**src/rtl/pipe_pkg.sv**
```systemverilog
// Shared pipeline types for the ID->EX stage: default widths, EXE command
// encodings, the default-width ID/EX payload bundle and the skid FSM states.
package pipe_pkg;

  localparam int PIPE_DATA_W  = 32;
  localparam int PIPE_RADDR_W = 5;
  localparam int PIPE_CMD_W   = 4;

  localparam logic [PIPE_CMD_W-1:0] EXE_ADD = 4'd0;
  localparam logic [PIPE_CMD_W-1:0] EXE_SUB = 4'd1;
  localparam logic [PIPE_CMD_W-1:0] EXE_AND = 4'd2;
  localparam logic [PIPE_CMD_W-1:0] EXE_OR  = 4'd3;
  localparam logic [PIPE_CMD_W-1:0] EXE_XOR = 4'd4;
  localparam logic [PIPE_CMD_W-1:0] EXE_SLL = 4'd5;
  localparam logic [PIPE_CMD_W-1:0] EXE_SRL = 4'd6;
  localparam logic [PIPE_CMD_W-1:0] EXE_SRA = 4'd7;
  localparam logic [PIPE_CMD_W-1:0] EXE_SLT = 4'd8;
  localparam logic [PIPE_CMD_W-1:0] EXE_MOV = 4'd9;
  localparam logic [PIPE_CMD_W-1:0] EXE_NOP = 4'd15;

  typedef struct packed {
    logic                    mem_r_en;
    logic                    mem_w_en;
    logic                    wb_en;
    logic [PIPE_CMD_W-1:0]   exe_cmd;
    logic [PIPE_RADDR_W-1:0] dest;
    logic [PIPE_RADDR_W-1:0] src1;
    logic [PIPE_RADDR_W-1:0] src2;
    logic [PIPE_DATA_W-1:0]  val1;
    logic [PIPE_DATA_W-1:0]  val2;
    logic [PIPE_DATA_W-1:0]  st_value;
  } id_ex_payload_t;

  typedef enum logic [1:0] {
    ST_EMPTY = 2'd0,
    ST_ONE   = 2'd1,
    ST_FULL  = 2'd2
  } skid_state_e;

endpackage

```
**src/rtl/pipe_skid_buf.sv**
```systemverilog
// Generic valid/ready buffer on a flat W-bit payload with flush.
// Ports: i_clk, i_rst (sync, high), i_flush, i_in_valid/o_in_ready/i_in_data,
// o_out_valid/i_out_ready/o_out_data. SKID=1: 2 entries, registered ready.
module pipe_skid_buf
  import pipe_pkg::*;
#(
  parameter int W    = 8,
  parameter bit SKID = 1'b1
) (
  input  logic         i_clk,
  input  logic         i_rst,
  input  logic         i_flush,
  input  logic         i_in_valid,
  output logic         o_in_ready,
  input  logic [W-1:0] i_in_data,
  output logic         o_out_valid,
  input  logic         i_out_ready,
  output logic [W-1:0] o_out_data
);

  logic w_acc;
  logic w_drn;

  assign w_acc = i_in_valid & o_in_ready;
  assign w_drn = o_out_valid & i_out_ready;

  if (SKID) begin : g_skid
    skid_state_e  r_state;
    skid_state_e  w_state_nxt;
    logic [W-1:0] r_main;
    logic [W-1:0] r_skid;
    logic         w_ld_main;
    logic         w_ld_skid;
    logic         w_from_skid;

    always_comb begin
      w_state_nxt = r_state;
      w_ld_main   = 1'b0;
      w_ld_skid   = 1'b0;
      w_from_skid = 1'b0;
      unique case (r_state)
        ST_EMPTY: begin
          if (w_acc) begin
            w_state_nxt = ST_ONE;
            w_ld_main   = 1'b1;
          end
        end
        ST_ONE: begin
          if (w_acc && w_drn) begin
            w_ld_main = 1'b1;
          end else if (w_acc) begin
            w_state_nxt = ST_FULL;
            w_ld_skid   = 1'b1;
          end else if (w_drn) begin
            w_state_nxt = ST_EMPTY;
          end
        end
        ST_FULL: begin
          if (w_drn) begin
            w_state_nxt = ST_ONE;
            w_ld_main   = 1'b1;
            w_from_skid = 1'b1;
          end
        end
        default: w_state_nxt = ST_EMPTY;
      endcase
      // Flush kills both entries; payload regs keep their old data.
      if (i_flush) begin
        w_state_nxt = ST_EMPTY;
        w_ld_main   = 1'b0;
        w_ld_skid   = 1'b0;
      end
    end

    always_ff @(posedge i_clk) begin
      if (i_rst) begin
        r_state <= ST_EMPTY;
        r_main  <= '0;
        r_skid  <= '0;
      end else begin
        r_state <= w_state_nxt;
        if (w_ld_main) begin
          r_main <= w_from_skid ? r_skid : i_in_data;
        end
        if (w_ld_skid) begin
          r_skid <= i_in_data;
        end
      end
    end

    // Ready decodes only the state flop: no path from i_out_ready.
    assign o_in_ready  = (r_state != ST_FULL);
    assign o_out_valid = (r_state != ST_EMPTY);
    assign o_out_data  = r_main;
  end else begin : g_single
    logic         r_valid;
    logic [W-1:0] r_main;

    always_ff @(posedge i_clk) begin
      if (i_rst) begin
        r_valid <= 1'b0;
        r_main  <= '0;
      end else if (i_flush) begin
        r_valid <= 1'b0;
      end else if (w_acc) begin
        r_valid <= 1'b1;
        r_main  <= i_in_data;
      end else if (w_drn) begin
        r_valid <= 1'b0;
      end
    end

    assign o_in_ready  = ~r_valid | i_out_ready;
    assign o_out_valid = r_valid;
    assign o_out_data  = r_main;
  end

endmodule

```
**src/rtl/id_ex_stage_skid.sv**
```systemverilog
// ID->EX stage register: packs the decode payload into a skid buffer,
// gates control bits with valid, and counts bubble cycles (saturating).
module id_ex_stage_skid
  import pipe_pkg::*;
#(
  parameter int DATA_W  = PIPE_DATA_W,
  parameter int RADDR_W = PIPE_RADDR_W,
  parameter int CMD_W   = PIPE_CMD_W,
  parameter bit SKID    = 1'b1,
  parameter int CNT_W   = 16
) (
  input  logic               clk,
  input  logic               rst,
  input  logic               flush,
  input  logic               in_valid,
  output logic               in_ready,
  input  logic               in_mem_r_en,
  input  logic               in_mem_w_en,
  input  logic               in_wb_en,
  input  logic [CMD_W-1:0]   in_exe_cmd,
  input  logic [RADDR_W-1:0] in_dest,
  input  logic [RADDR_W-1:0] in_src1,
  input  logic [RADDR_W-1:0] in_src2,
  input  logic [DATA_W-1:0]  in_val1,
  input  logic [DATA_W-1:0]  in_val2,
  input  logic [DATA_W-1:0]  in_st_value,
  output logic               out_valid,
  input  logic               out_ready,
  output logic               out_mem_r_en,
  output logic               out_mem_w_en,
  output logic               out_wb_en,
  output logic [CMD_W-1:0]   out_exe_cmd,
  output logic [RADDR_W-1:0] out_dest,
  output logic [RADDR_W-1:0] out_src1,
  output logic [RADDR_W-1:0] out_src2,
  output logic [DATA_W-1:0]  out_val1,
  output logic [DATA_W-1:0]  out_val2,
  output logic [DATA_W-1:0]  out_st_value,
  output logic [CNT_W-1:0]   bubble_cnt
);

  // Same layout as id_ex_payload_t, but sized by this instance's params.
  typedef struct packed {
    logic               mem_r_en;
    logic               mem_w_en;
    logic               wb_en;
    logic [CMD_W-1:0]   exe_cmd;
    logic [RADDR_W-1:0] dest;
    logic [RADDR_W-1:0] src1;
    logic [RADDR_W-1:0] src2;
    logic [DATA_W-1:0]  val1;
    logic [DATA_W-1:0]  val2;
    logic [DATA_W-1:0]  st_value;
  } payload_t;

  localparam int PW = $bits(payload_t);

  payload_t         w_in_pl;
  payload_t         w_out_pl;
  logic [PW-1:0]    w_out_flat;
  logic             w_out_valid;
  logic [CNT_W-1:0] r_bubble;

  assign w_in_pl = '{
    mem_r_en: in_mem_r_en,
    mem_w_en: in_mem_w_en,
    wb_en:    in_wb_en,
    exe_cmd:  in_exe_cmd,
    dest:     in_dest,
    src1:     in_src1,
    src2:     in_src2,
    val1:     in_val1,
    val2:     in_val2,
    st_value: in_st_value
  };

  pipe_skid_buf #(
    .W    (PW),
    .SKID (SKID)
  ) u_buf (
    .i_clk       (clk),
    .i_rst       (rst),
    .i_flush     (flush),
    .i_in_valid  (in_valid),
    .o_in_ready  (in_ready),
    .i_in_data   (w_in_pl),
    .o_out_valid (w_out_valid),
    .i_out_ready (out_ready),
    .o_out_data  (w_out_flat)
  );

  assign w_out_pl = payload_t'(w_out_flat);

  assign out_valid    = w_out_valid;
  assign out_mem_r_en = w_out_valid & w_out_pl.mem_r_en;
  assign out_mem_w_en = w_out_valid & w_out_pl.mem_w_en;
  assign out_wb_en    = w_out_valid & w_out_pl.wb_en;
  assign out_exe_cmd  = w_out_pl.exe_cmd;
  assign out_dest     = w_out_pl.dest;
  assign out_src1     = w_out_pl.src1;
  assign out_src2     = w_out_pl.src2;
  assign out_val1     = w_out_pl.val1;
  assign out_val2     = w_out_pl.val2;
  assign out_st_value = w_out_pl.st_value;

  // Flush does not clear the counter; only reset does.
  always_ff @(posedge clk) begin
    if (rst) begin
      r_bubble <= '0;
    end else if (!w_out_valid && (r_bubble != '1)) begin
      r_bubble <= r_bubble + 1'b1;
    end
  end

  assign bubble_cnt = r_bubble;

endmodule

```
**config.mk**
```make
export PLATFORM = asap7
export DESIGN_NAME = id_ex_stage_skid
export DESIGN_NICKNAME = d
export VERILOG_FILES = /design/src/rtl/pipe_pkg.sv /design/src/rtl/pipe_skid_buf.sv /design/src/rtl/id_ex_stage_skid.sv
export SDC_FILE = /design/constraint.sdc
export NUM_CORES = 1
export LEC_CHECK = 0
export ABC_AREA = 1
export ABC_CLOCK_PERIOD_IN_PS = 790
export BUFFER_PORTS_ARGS = -buffer_cell BUFx4_ASAP7_75t_R
export CAP_MARGIN = 15
export CORE_AREA = 1 1 20.1 20.3
export CORNER = TC
export CTS_BUF_LIST = BUFx2_ASAP7_75t_R BUFx4_ASAP7_75t_R BUFx8_ASAP7_75t_R
export CTS_CLUSTER_DIAMETER = 40
export DETAILED_ROUTE_END_ITERATION = 10
export DIE_AREA = 0 0 21.1 21.3
export GPL_ROUTABILITY_DRIVEN = 0
export PLACE_DENSITY_LB_ADDON = 0.3
export SYNTH_ARGS = -nofsm -noshare
export SYNTH_HDL_FRONTEND = slang
export SYNTH_HIERARCHICAL = 1
export SYNTH_MINIMUM_KEEP_SIZE = 0
export SYNTH_SLANG_ARGS = --single-unit
export TNS_END_PERCENT = 20
```
**constraint.sdc**
```tcl
# times in ps, capacitances in fF
create_clock -name clk -period 790 [get_ports clk]
set_clock_uncertainty 15 [all_clocks]
set_input_delay 158 -clock clk [delete_from_list [all_inputs] [get_ports clk]]
set_output_delay 158 -clock clk [all_outputs]
set_load 5 [all_outputs]
```
* Yosys cells after proc, flatten, opt, wreduce, memory -nomap -nowiden *
Index checks and enable logic that the tools add are counted.

word-level totals
  flip-flop bits (word level) = 254
  latch bits = 0
  memory bits (writable) = 0
  bits in read-only memories = 0
  output and inout port bits = 136
  logic and storage cells = 41
  memories = 0

operators by class
  $add $sub $neg = 1
  multipliers = 0
  divide/modulo/power cells = 0
  $lt $le $gt $ge = 0
  equal/unequal tests = 8
  shifts and indexed selects = 0
  multiplexer cells = 16
  bitwise gates (word level) = 5
  reductions and logical operators = 7

operators with widths
  operator                 number
  $mux W118                1
  $add A16 B1 Y16 const B  1
  $ne A16 B16 Y1 const B   1
  $mux W2                  5
  $mux W1                  8
  $pmux W2 S3              1
  $and A1 B1 Y1            5
  $ne A2 B1 Y1 const B     2
  $ne A2 B2 Y1 const B     2
  $reduce_and A4 Y1        1
  $ne A3 B1 Y1 const B     1
  $pmux W1 S3              1
  $eq A2 B1 Y1 const B     1
  $eq A2 B2 Y1 const B     1
  $logic_and A1 B1 Y1      2
  $logic_not A2 Y1         1
  $reduce_bool A2 Y1       1
  $reduce_or A2 Y1         1
  $logic_not A1 Y1         1

* Longest topological paths before layout *
Gate-level depths: netlist (run 1).

  depth after elaboration = 6
  depth in mapped cells = 10

* Modules after synthesis *
The synthesis (run 1) kept the hierarchy.

by module, submodules not included
  module            instances  cells each  area an instance (sq um)  sequential area each (sq um)
  pipe_skid_buf     1          1575        199.017                   69.401
  id_ex_stage_skid  1          138         16.563                    4.666

* Worst setup path after synthesis (run 1) *
Ideal clock, no wire load.

  path type = register to output
  start point = register u_buf.g_skid.r_state[1]
  end point = output port out_mem_r_en
  arrival time = 183.7 ps
  required time = 617.0 ps
  slack = 433.3 ps
  cell stages (with the launch flop) = 4
  buffers on the path = 0
  path through = DFFHQNx1 -> AND2x2 -> INVx1 -> AND2x2

on the way
  cells in the longest elaborated chain, start to end = 2

RTL lines
  item                    line                    RTL
  start, declared         pipe_skid_buf.sv:28     skid_state_e r_state;
  start signal, assigned  pipe_skid_buf.sv:81     r_state <= w_state_nxt;
  $reduce_bool A2 Y1      pipe_skid_buf.sv:93     assign o_out_valid = (r_state != ST_EMPTY);
  net out_valid           id_ex_stage_skid.sv:27  output logic out_valid,
  $and A1 B1 Y1           id_ex_stage_skid.sv:95  assign out_mem_r_en = w_out_valid & w_out_pl.mem_r_en;
  end, declared           id_ex_stage_skid.sv:29  output logic out_mem_r_en,

The timed path passes the listed nets, and every way through them passes these cells.

* Final worst setup path (run 1) *
  start point = register u_buf.g_skid.r_state[0]
  end point = output port out_wb_en

on the way
  cells in the longest elaborated chain, start to end = 2

RTL lines
  item                line                    RTL
  $reduce_bool A2 Y1  pipe_skid_buf.sv:93
  $and A1 B1 Y1       id_ex_stage_skid.sv:97  assign out_wb_en = w_out_valid & w_out_pl.wb_en;
  end, declared       id_ex_stage_skid.sv:31  output logic out_wb_en,

Every way passes these cells.

==> impl_results.md, run 1 <==
* Max Clock Freq at 2040 MHz
* Clock latency at the later pin of the worst-skew pair at 94 ps
* Max VDD drop at 1.40 mV
* Maximum clock path buffer count at 3
* Final Cycle Share at 62.0%
* CTS hold repair buffers at 0
* CP required at 617 ps
* R2R cell count at 7
* Number of global-route vias before repair at 13700
* Hold Path End: u_buf/g_skid.r_skid[51]
* Actual slew at the worst max-slew pin at 321 ps
* CTS tree: built
* N_diodes at 0
* Non-filler cells, final at 2048
* Slowest CP cell: DFFHQNx1
* Final wirelength at 4110 µm
* Critical-path cell list: AND2x2, INVx1, AND2x2, BUFx4
* Final Util at 66.6%
* IO Pins at 259
* Worst-path clk slew at 15 ps
* Placeable Area at 365 µm²
* HP Start: u_buf/g_skid.r_skid[51]
* Hold Crit Class: flop to flop
* YS warnings at 33
* Post-CTS Resized at 0
* Area growth syn-to-layout at 12.9%
* Die H at 21.3 µm
* RR Endpoint: u_buf/o_out_data[42]
* Pre-CTS setup slack at 230 ps
* Vias per Instance at 6.93
* Syn Area/Cell at 0.126 µm²
* Post-DP HPWL at 2760 µm
* Tot Pwr at 903 µW
* Unrepaired setup endpoints after global routing: false
* PD cells at 3710 nW/µm²
* Int Pwr at 648 µW
* Cell Area, Placed at 236 µm²
* Die X at 21.1 µm
* Nature of the critical path endpoint: output pin
* # Post-CTS Setup Buffers at 0
* Crit path max fanout at 8
* First-pass GRT wire length at 6710 µm
* Slowest Stage Delay on Critical Path at 83 ps
* Crit path DAT at 317 ps
* Post-synth net total at 1836
* Clk pwr share at 34.2%
* DR WL/cell at 2.01 µm
* Initial Util at 59.0%
* Outcome: finished, violations left
* Worst r2r src: u_buf/g_skid.r_state[0]
* Crit path launch type: flop
* Wl on M2 at 1610 µm
* Commonest non-fill, non-tap cell in the layout: OAI21x1
* WS Path Type: flop to output pin
* Inserted Clock Buffers at 34
* Synthesized cell area at 216 µm²
* Seq/Total Area, Yosys at 34.4%
* Mapped Cells at 1713
* Max cap viols at 0
* Die ar. at 449 µm²
* Share of layout cells above drive strength 1 at 19.2%
* Pleak at 201 nW
* Initial DRC count at 122
* Final hold vios at 0
* Placed Instances at 1995
* Floorplan row count at 71
* Setup_tns at 0 ps
* Sw frac at 28.2%
* Net Sw Power at 254 µW
* Clock sink count at 254
* 1st-pass router iterations at 3
* Routed via count at 14200
* Slew HR at -0.204%
* Sequential share of power at 45.5%
* GR Overflow Total at 0
* Post-route ant nets at 0
* Final instance area at 243 µm²
* Hold slack at 37.7 ps
* Xor/xnor share of the synthesized area at 0%
* Simple-Gate Fraction of Synth Area at 26.8%
* Largest net degree at the start of global routing at 119
* Adder-cell share of the synthesized area at 0%
* M4 WL at 366 µm
* Setup violations, final at 0
* Most frequent cells in the layout: OAI21x1 (366), BUFx4 (262), NOR2x1 (261)
* # DRC at 0
* Compound-Gate Fraction of Synth Area at 27.5%
* Total Nets Final at 2012
* CTS root buf: BUFx4
* Max-slew violations at 3
* Global-route usage over all layers at 11.2%
* Combinational group share of total power at 20.3%
* Count of unique library cells instantiated by Yosys at 27
* Tmin final at 490 ps
* R2r setup slk at 358 ps
* Synthesis-stage register bit count at 254
* # port buffers at 258
* Violated checks: slew limit
* CTS H-tree depth at 2
* Worst path most repeated cell: AND2x2
* Routed wl M3 at 1950 µm
* Max layer used: M5
* Largest family of logic cells by synthesized area: compound AO/OA/AOI/OAI gates
* Final setup margin at 300 ps
* Hold Path Depth at 1
[synthesized netlist by cell type]
library cell,instances,share of area (%)
AOI211x1,1,0.081
INVx3,2,0.068
OR2x2,1,0.041
NOR2x2,9,0.61
INVx4,1,0.041
OR4x1,1,0.047
NOR2x1,261,11
BUFx2,69,2.3
BUFx4f,4,0.22
OA21x2,7,0.33
BUFx12f,5,0.61
DFFHQNx1,254,34
AO21x1,3,0.12
NOR3x1,1,0.074
OAI21x1,366,20
BUFx5,10,0.54
AND2x2,8,0.32
INVx1,261,5.3
AND3x1,3,0.12
AOI21x1,132,7.1
NAND3x1,122,9.1
BUFx4,3,0.14
NAND2x1,137,5.6
NAND2x2,6,0.41
INVx2,3,0.081
BUFx6f,9,0.61
BUFx3,34,1.4
[how the worst max path moves through the flow]
stage	startpoint	endpoint	depth (start not counted)
global route	u_buf/g_skid.r_state[0]	out_mem_w_en	4
finish	u_buf/g_skid.r_state[0]	out_wb_en	4
floorplan	u_buf/g_skid.r_state[1]	out_mem_r_en	3
CTS	u_buf/g_skid.r_state[0]	out_wb_en	4
detailed placement	out_ready	u_buf/o_out_data[4]	7
global placement	out_ready	u_buf/o_out_data[39]	7
[critical path, delay by kind of cell (launching register included)]
family	cells	cell delay (ps)
buffers and inverters	2	64
DFF	1	83
and+or+nand+nor	2	73
[registers in the layout, indices dropped and copies added (netlist names)]
register and flops:
u_buf/g_skid.r_skid 118, bubble_cnt 16, u_buf/o_out_data 118, u_buf/g_skid.r_state 2
[power by group through the flow]
stage	clock, mW	combinational, mW	sequential (mW)
final	0.309	0.184	0.411
after global routing	0.325	0.192	0.411
after CTS	0.311	0.184	0.411
after detailed placement	0	0.184	0.422
after global placement	0	0.183	0.422
after floorplan	0	0.131	0.421
[logic make-up (layout without fill, tap and decap cells)]
logic type / count (synthesis) / count (layout)
buf+inv: 401 / 594
compound gates: 509 / 509
flops: 254 / 254
simple gates: 549 / 549
[final cells by class]
cell class / instances / area (µm²)
inverters: 267 / 11.9
multi-input cells: 1058 / 117
clock buffers: 52 / 7.51
clock inverters: 1 / 0.0583
well taps: 142 / 4.14
flip-flops and latches: 254 / 74.1
repair buffers: 274 / 28.6
fillers: 1908 / 122
[layer usage]
metal  track usage (%)  vias to the layer above
M5                3.26                        0
M4                3.48                      188
M7                   0                        -
M3                22.1                      657
M1                   -                     5743
M6                   0                        0
M2                25.8                     7597
Note: power is estimated with default switching activity, not from simulation.
==> run 2, diff against run 1 <==
- ABC_CLOCK_PERIOD_IN_PS: 790 -> 420
- CORE_AREA: 1 1 20.1 20.3 -> 1 1 21.1 21.3
- DIE_AREA: 0 0 21.1 21.3 -> 0 0 22.1 22.3
- clock period: 790 -> 420 ps (I/O delays scaled with it)
==> impl_results.md, run 2 (synthesis results as in run 1) <==
* Outcome: completed
* Total Nets Final at 2157 (+7.2%)
* Placeable Area at 400 µm² (+9.5%)
* R2r setup slk at 69 ps (-289 ps)
* N_diodes at 0 (unchanged)
* Crit path DAT at 305 ps (-12 ps)
* Final Util at 64.2% (-2.4 points)
* Post-route ant nets at 0 (unchanged)
* Initial DRC count at 179 (+47%)
* Inserted Clock Buffers at 34 (unchanged)
* Die H at 22.3 µm (+4.7%)
* Actual slew at the worst max-slew pin at 307 ps (-13.9 ps)
* Max cap viols at 0 (unchanged)
* Tmin final at 404 ps
* Max VDD drop at 2.28 mV (+64%)
* Die X at 22.1 µm (+4.7%)
* 1st-pass router iterations at 4 (+1)
* Post-DP HPWL at 2980 µm (+8.1%)
* CP required at 321 ps (-296 ps)
* CP Capture Point: in_ready
* Hold Crit Class: primary input to flop
* Clock sink count at 254 (unchanged)
* Routed via count at 14800 (+4.0%)
* Floorplan row count at 74 (+4.2%)
* First-pass GRT wire length at 7070 µm (+5.4%)
* IO Pins at 259 (unchanged)
* Number of global-route vias before repair at 14300 (+4.3%)
* Die ar. at 493 µm² (+9.7%)
* Register area at 74.1 µm² (about the same)
* Final instance area at 257 µm² (+5.6%)
* Worst r2r src: u_buf/g_skid.r_state[1]
* Initial Util at 53.9% (-5.1 points)
* Max-slew violations at 0 (-3)
* Most frequent cells in the layout: OAI21x1 (366), BUFx4 (262), NOR2x1 (261)
* Fillers at 2025 (+6.1%)
* Clock latency at the later pin of the worst-skew pair at 96 ps (+3 ps)
* Share of layout cells above drive strength 1 at 25.4% (+6.2 points)
* Crit path max fanout at 29 (+21)
* CTS root buf: BUFx4
* Global-route usage over all layers at 10.9% (-0.31 points)
* Commonest non-fill, non-tap cell in the layout: OAI21x1
* # port buffers at 258 (unchanged)
* Cell Area, Placed at 239 µm² (+1.5%)
* Slew HR at 4.13% (+4.3 points)
* RR Endpoint: u_buf/o_out_data[33]
* Final Cycle Share at 96.1%
* Maximum clock path buffer count at 3 (unchanged)
* CTS tree: built
* CTS H-tree depth at 2 (unchanged)
* Area growth syn-to-layout at 19.3%
* GR Overflow Total at 0 (unchanged)
* PD cells at 6970 nW/µm² (+88%)
* Worst-path clk slew at 15 ps (about the same)
* CP Launch Point: u_buf/g_skid.r_state[1]
* Footprint of the multi-input gates at 117 µm² (about the same)
* # Post-CTS Setup Buffers at 0 (unchanged)
* Nature of the critical path endpoint: output pin
* Crit path launch type: flop
* Vias per Instance at 6.69 (-3.5%)
* Final wirelength at 4390 µm (+6.9%)
* WS Path Type: flop to output pin
* Largest net degree at the start of global routing at 119 (unchanged)
* DR WL/cell at 1.99 µm (-0.79%)
* Setup violations, final at 0 (unchanged)
* Final hold vios at 0 (unchanged)
* Pleak at 218 nW (+8.3%)
* Max Clock Freq at 2480 MHz
* R2R cell count at 6 (-1)
* # DRC at 0 (unchanged)
[run 2: through the flow]
stage,setup WS [ps],std cells,total power [mW],hold slack (ps),setup TNS (ps)
6_report,16.4,2206,1.79,7.73,0
5_1_grt,-1.17,2206,1.84,0.0468,-1.17
4_1_cts,0.216,2173,1.80,0.000305,0
3_5_place_dp,74.5,2027,1.14,37.8,0
3_3_place_gp,79.6,2027,1.14,37.4,0
2_1_floorplan,125,1713,1.04,36.4,0
[run 2: layout make-up]
type / instances / area share, %
clock buffers: 59 / 3.44
clock inverters: 1 / 0.0227
inverters: 267 / 4.65
multi-input cells: 1058 / 45.6
flip-flops and latches: 254 / 28.8
well taps: 148 / 1.68
repair buffers: 419 / 15.8
[run 2: metal layers]
layer  wire, µm  up-vias  part of all wire, %  global-route usage (%)
M6            0        0                    0                       0
M5          150        0                  3.4                    2.58
M2         1690     7892                   39                    24.6
M1            -     6040                    -                       -
M4          384      178                  8.7                    3.58
M3         2170      641                   49                    22.2
M7            0        -                    0                       0
[run 2: worst min-delay path by stage]
stage                                  startpoint                       to  slack [ps]  depth (start not counted)
final                                  in_val2[5]  u_buf/g_skid.r_skid[37]           8                          3
after global placement    u_buf/g_skid.r_skid[20]  u_buf/g_skid.r_skid[20]          37                          1
after floorplan            u_buf/g_skid.r_skid[0]   u_buf/g_skid.r_skid[0]          36                          1
after detailed placement   u_buf/g_skid.r_skid[6]   u_buf/g_skid.r_skid[6]          38                          1
after CTS                          in_st_value[3]   u_buf/g_skid.r_skid[3]      0.0003                          3
after global routing                   in_val2[5]  u_buf/g_skid.r_skid[37]        0.05                          3
[run 2: timing repair]
item	in CTS	in global routing
hold buffers	86	33
endpoints found under the setup margin	4	4
gates resized for setup	1	4
hold endpoints to repair	87	33
[run 2: report_power, final]
group	leakage, nW	internal (mW)	switching [mW]
logic	150	0.143	0.223
registers	56.5	0.760	0.0120
clock network	11.7	0.390	0.264
[run 2: worst max-delay path: stages (launching register included)]
cell and delay (ps):
DFFHQNx2 73, INVx2 25, NAND2x2 17, BUFx8 42, BUFx4 44
